$ cat src/rtl/reg_op_sequencer.sv
// Register-to-register ALU operation sequencer: steps Y load, ALU op, LO and HI
// writeback, one state per cycle, and drives one-hot register bus enables.
module reg_op_sequencer #(
    parameter int NUM_REGS = 16,
    parameter int IDX_W    = 4,
    parameter int OP_W     = 5
) (
    input  logic                Clock,
    input  logic                clear,
    input  logic                start,
    input  logic [OP_W-1:0]     opcode,
    input  logic [IDX_W-1:0]    ra,
    input  logic [IDX_W-1:0]    rb,
    input  logic [IDX_W-1:0]    rc,
    input  logic                unary,
    input  logic                wide,
    output logic                busy,
    output logic                done,
    output logic                err,
    output logic [OP_W-1:0]     op,
    output logic [NUM_REGS-1:0] reg_out,
    output logic [NUM_REGS-1:0] reg_in,
    output logic                Yin,
    output logic                Zin,
    output logic                Zlowout,
    output logic                Zhighout,
    output logic                LOin,
    output logic                HIin
);

    localparam logic [2:0] IDLE = 3'd0;
    localparam logic [2:0] T_Y  = 3'd1;
    localparam logic [2:0] T_OP = 3'd2;
    localparam logic [2:0] T_LO = 3'd3;
    localparam logic [2:0] T_HI = 3'd4;

    localparam logic [31:0]         REG_LIMIT = NUM_REGS;
    localparam logic [NUM_REGS-1:0] ONE_HOT0  = NUM_REGS'(1);

    logic [2:0]       state;
    logic [OP_W-1:0]  opcode_q;
    logic [IDX_W-1:0] ra_q;
    logic [IDX_W-1:0] rb_q;
    logic [IDX_W-1:0] rc_q;
    logic             wide_q;
    logic             idx_bad;

    // ra is never written back on a wide operation, so it cannot make the request illegal
    assign idx_bad = (32'(rb) >= REG_LIMIT) || (32'(rc) >= REG_LIMIT) ||
                     (!wide && (32'(ra) >= REG_LIMIT));

    always_ff @(posedge Clock) begin
        if (clear) begin
            state    <= IDLE;
            err      <= 1'b0;
            opcode_q <= '0;
            ra_q     <= '0;
            rb_q     <= '0;
            rc_q     <= '0;
            wide_q   <= 1'b0;
        end else begin
            err <= 1'b0;
            case (state)
                IDLE: begin
                    if (start) begin
                        if (idx_bad) begin
                            err <= 1'b1;
                        end else begin
                            opcode_q <= opcode;
                            ra_q     <= ra;
                            rb_q     <= rb;
                            rc_q     <= rc;
                            wide_q   <= wide;
                            state    <= unary ? T_OP : T_Y;
                        end
                    end
                end
                T_Y:     state <= T_OP;
                T_OP:    state <= T_LO;
                T_LO:    state <= wide_q ? T_HI : IDLE;
                T_HI:    state <= IDLE;
                default: state <= IDLE;
            endcase
        end
    end

    // Strobes are decoded only from flopped state and captured fields, never from live inputs
    always_comb begin
        busy     = (state != IDLE);
        done     = 1'b0;
        op       = '0;
        reg_out  = '0;
        reg_in   = '0;
        Yin      = 1'b0;
        Zin      = 1'b0;
        Zlowout  = 1'b0;
        Zhighout = 1'b0;
        LOin     = 1'b0;
        HIin     = 1'b0;
        case (state)
            T_Y: begin
                reg_out = ONE_HOT0 << rb_q;
                Yin     = 1'b1;
            end
            T_OP: begin
                reg_out = ONE_HOT0 << rc_q;
                Zin     = 1'b1;
                op      = opcode_q;
            end
            T_LO: begin
                Zlowout = 1'b1;
                done    = !wide_q;
                if (wide_q) begin
                    LOin = 1'b1;
                end else begin
                    reg_in = ONE_HOT0 << ra_q;
                end
            end
            T_HI: begin
                Zhighout = 1'b1;
                HIin     = 1'b1;
                done     = 1'b1;
            end
            default: begin
            end
        endcase
    end

endmodule

$ cat config.mk
export PLATFORM = asap7
export DESIGN_NAME = reg_op_sequencer
export DESIGN_NICKNAME = d
export VERILOG_FILES = /design/src/rtl/reg_op_sequencer.sv
export SDC_FILE = /design/constraint.sdc
export NUM_CORES = 1
export LEC_CHECK = 0
export BUFFER_PORTS_ARGS = -buffer_cell BUFx2_ASAP7_75t_R
export CAP_MARGIN = 0
export CORE_MARGIN = 1
export CORE_UTILIZATION = 50
export CORNER = WC
export DETAILED_ROUTE_END_ITERATION = 8
export PLACE_DENSITY_LB_ADDON = 0.25
export SLEW_MARGIN = 30
export SYNTH_ARGS = -nofsm -noshare
export SYNTH_HDL_FRONTEND = slang
export SYNTH_SLANG_ARGS = --single-unit
$ cat constraint.sdc
# times in ps, capacitances in fF
create_clock -name Clock -period 470 [get_ports Clock]
set_clock_uncertainty 5 [all_clocks]
set_input_delay 94 -clock Clock [delete_from_list [all_inputs] [get_ports Clock]]
set_output_delay 94 -clock Clock [all_outputs]
set_load 0.5 [all_outputs]
==> results.toml <==
[final_layout]
diodes = 0
layout-drive-gt1-share_pct = 55.6
finalNonFillerCells = 294
syn_to_final_growth_pct = 27.9
fin_nets = 271
final_area_um2 = 27.4

[place]
place.gp.congestion = 0.526
dp_slack_ps = 28.4
port_buffers = 66
hpwl_um = 366
numPlacedInstances = 276
place_area_um2 = 25.1

[floorplanning]
boundaryPins = 68
num_rows = 23
die_w_um = 8.55
core_um2 = 40.2
dieArea_um2 = 73.1
start_util_pct = 53.3
die_h_um = 8.55

[outcome]
violations = "negative setup slack"
outcome = "complete, but fails checks"

[synth]
yosys_warnings = 1
synth_top_cell_area_share_pct = 28.5
yosys_register_bits = 21
netlist_area_um2 = 21.5
synth.distinct_cells = 26
syn-num-nets = 213
yosys.area.top_type = "DFFHQNx1"
synthTopCellsByArea = "DFFHQNx1 (29%), OA211x2 (10%), AND3x1 (9.8%)"
syn-instance-count = 191
syn_avg_cell_area_um2 = 0.112
ys_seq_area_share_pct = 28.5

[detailed_routing]
wl_per_cell_um = 1.65
vias_per_cell = 6.28
first_pass_iters = 4
routed_wl_um = 486
drc_errors = 0
postRouteAntennaNets = 0
vias = 1846
drt_iter0_markers = 35

[flow_run]
drv_cap = 0

[critical_path]
cp-start-kind = "flop"
critPathCaptureType = "output pin"
r2r_end = "opcode_q[1]$_SDFFE_PP0P_"
r2r_cells = 8
critPathKind = "reg2out"
critPathCapture = "reg_out[2]"
startpoint = "state[2]$_SDFFE_PP0P_"
critPathArrivalTime_ps = 413
required_ps = 371
cp_max_fo = 5
r2r_slack_ps = 31
r2r_start = "state[1]$_SDFFE_PP0P_"

[global_routing]
use_m2_pct = 17.6
grt_use_m4_pct = 3.40
grt_pass1_wl_um = 790
grt_busiest_layer = "M2"
grt_start_max_net_pins = 24
gr-total-overflow = 0
grt_use_total_pct = 8.07
m3_usage_pct = 15.8
first_global_vias = 1704

[sta]
finalWorstSetupSlack_ps = -41.6
finalHoldViolCount = 0
fin_crit_ps = 512
fmax_ghz = 1.95
period_share_pct = 109
fin_hold_ws_ps = 44.5
setup_viol = 41
maxSlewViolCount = 0
tns_ps = -1174
worstMarginPinSlew_ps = 167
slew_headroom_pct = 47.9
rsz0062_at_grt = "true"

[power_and_ir_drop]
irDropWorstVdd_uv = 1560
leakage_nw = 422
pwr_density_cell_mw_per_mm2 = 4160

[clock_network]
clock_sinks = 21
root_buffer = "BUFx2"
cts_buffers = 3
clk_pin_slew_ps = 54
insertion_delay_ps = 68
cts_hold_buf = 0
cts.path.max_buffers = 2
htree_levels = 1
cts_tree = "done"

[min_path]
hp-class = "in2reg"
whs_path_depth = 3
## where the power goes
| group | total [mW] | leakage (nW) | internal, mW | switching [mW] |
|---|---|---|---|---|
| Sequential | 0.0512 | 58.4 | 0.0473 | 0.00380 |
| Clock | 0.0189 | 3.77 | 0.00676 | 0.0122 |
| Combinational | 0.0439 | 360 | 0.0228 | 0.0207 |
| Total | 0.114 | 422 | 0.0769 | 0.0367 |
## metal layers
| layer | wire length [µm] | up-vias |
|---|---|---|
| M1 | - | 747 |
| M2 | 190 | 938 |
| M3 | 225 | 129 |
| M4 | 52 | 32 |
| M5 | 17 | 0 |
| M6 | 0 | 0 |
| M7 | 0 | - |
## critical path: stages (launching register included)
cell,delay [ps]
DFFHQNx1,109
NAND2x1,39
OR3x1,65
OA211x2,69
AND2x2,35
BUFx3,26
## sequential cells by signal, summed over array words and instances, names as in the netlist
register,cells
rb_q,4
ra_q,4
opcode_q,5
wide_q,1
rc_q,4
state,3
## synth_stat cells (all sizes together)
library cell,n
BUF,32
AND3,25
DFFHQN,21
INV,21
OA211,19
AO21,18
AND2,15
NAND2,9
OR3,8
NOR2,7
AND4,6
AOI21,2
AOI221,2
OA21,2
AOI211,1
AOI22,1
OR2,1
TIELO,1
## area by class of cell
class | instances | area (µm²)
timing repair buffer | 84 | 6.84
multi-input combinational | 117 | 11.8
sequential | 21 | 6.12
fill | 228 | 12.8
inverter | 21 | 0.962
tie | 1 | 0.0437
clock buffer | 4 | 0.292
tap | 46 | 1.34
## how the worst min path moves through the flow
stage | startpoint | end | slack [ps]
2_1_floorplan | clear | state[0]$_SDFFE_PP0P_ | 99
3_3_place_gp | wide_q$_SDFFE_PP0P_ | state[2]$_SDFFE_PP0P_ | 120
3_5_place_dp | wide_q$_SDFFE_PP0P_ | state[2]$_SDFFE_PP0P_ | 121
4_1_cts | clear | state[0]$_SDFFE_PP0P_ | 43
5_1_grt | clear | state[0]$_SDFFE_PP0P_ | 42
6_report | clear | state[0]$_SDFFE_PP0P_ | 44
## kinds of logic (layout without fill, tap and decap cells)
logic type | after synthesis | count (layout) | synth area share, %
buffers and inverters | 53 | 109 | 17.9
AOI/OAI and AO/OA | 45 | 45 | 23.2
and+or+nand+nor | 71 | 72 | 30.2
DFF | 21 | 21 | 28.5
other | 1 | 1 | 0.204
## placed cells by master (no fill, tap or decap)
cell,instances
OA211x2,19
INVx2,1
NOR2x1,7
OR3x1,8
OR2x2,1
BUFx3,36
AND3x4,2
BUFx6f,2
AOI22x1,1
NAND2x1,7
AOI211x1,1
BUFx4f,1
DFFHQNx1,21
NAND2x2,3
AOI221x1,2
BUFx2,49
AO21x2,1
AO21x1,17
AND4x2,5
AOI21x1,2
AND4x1,1
INVx1,19
AND2x2,15
INVx3,1
OA21x2,2
AND3x1,23
TIELOx1,1
## per-stage QoR
step	utilization (%)	power, mW
floorplan	-	0.0895
global placement	62.4	0.0910
detailed placement	62.4	0.0912
CTS	67.5	0.113
global route	68.2	0.118
finish	68.2	0.114
## what timing repair did
action / CTS / global route
gates cloned: 0 / 1
setup buffers: 12 / 1
gates resized for setup: 41 / 5
setup endpoints to repair: 35 / 61
pin swaps: 14 / 7
(Power assumes the default switching activity.)
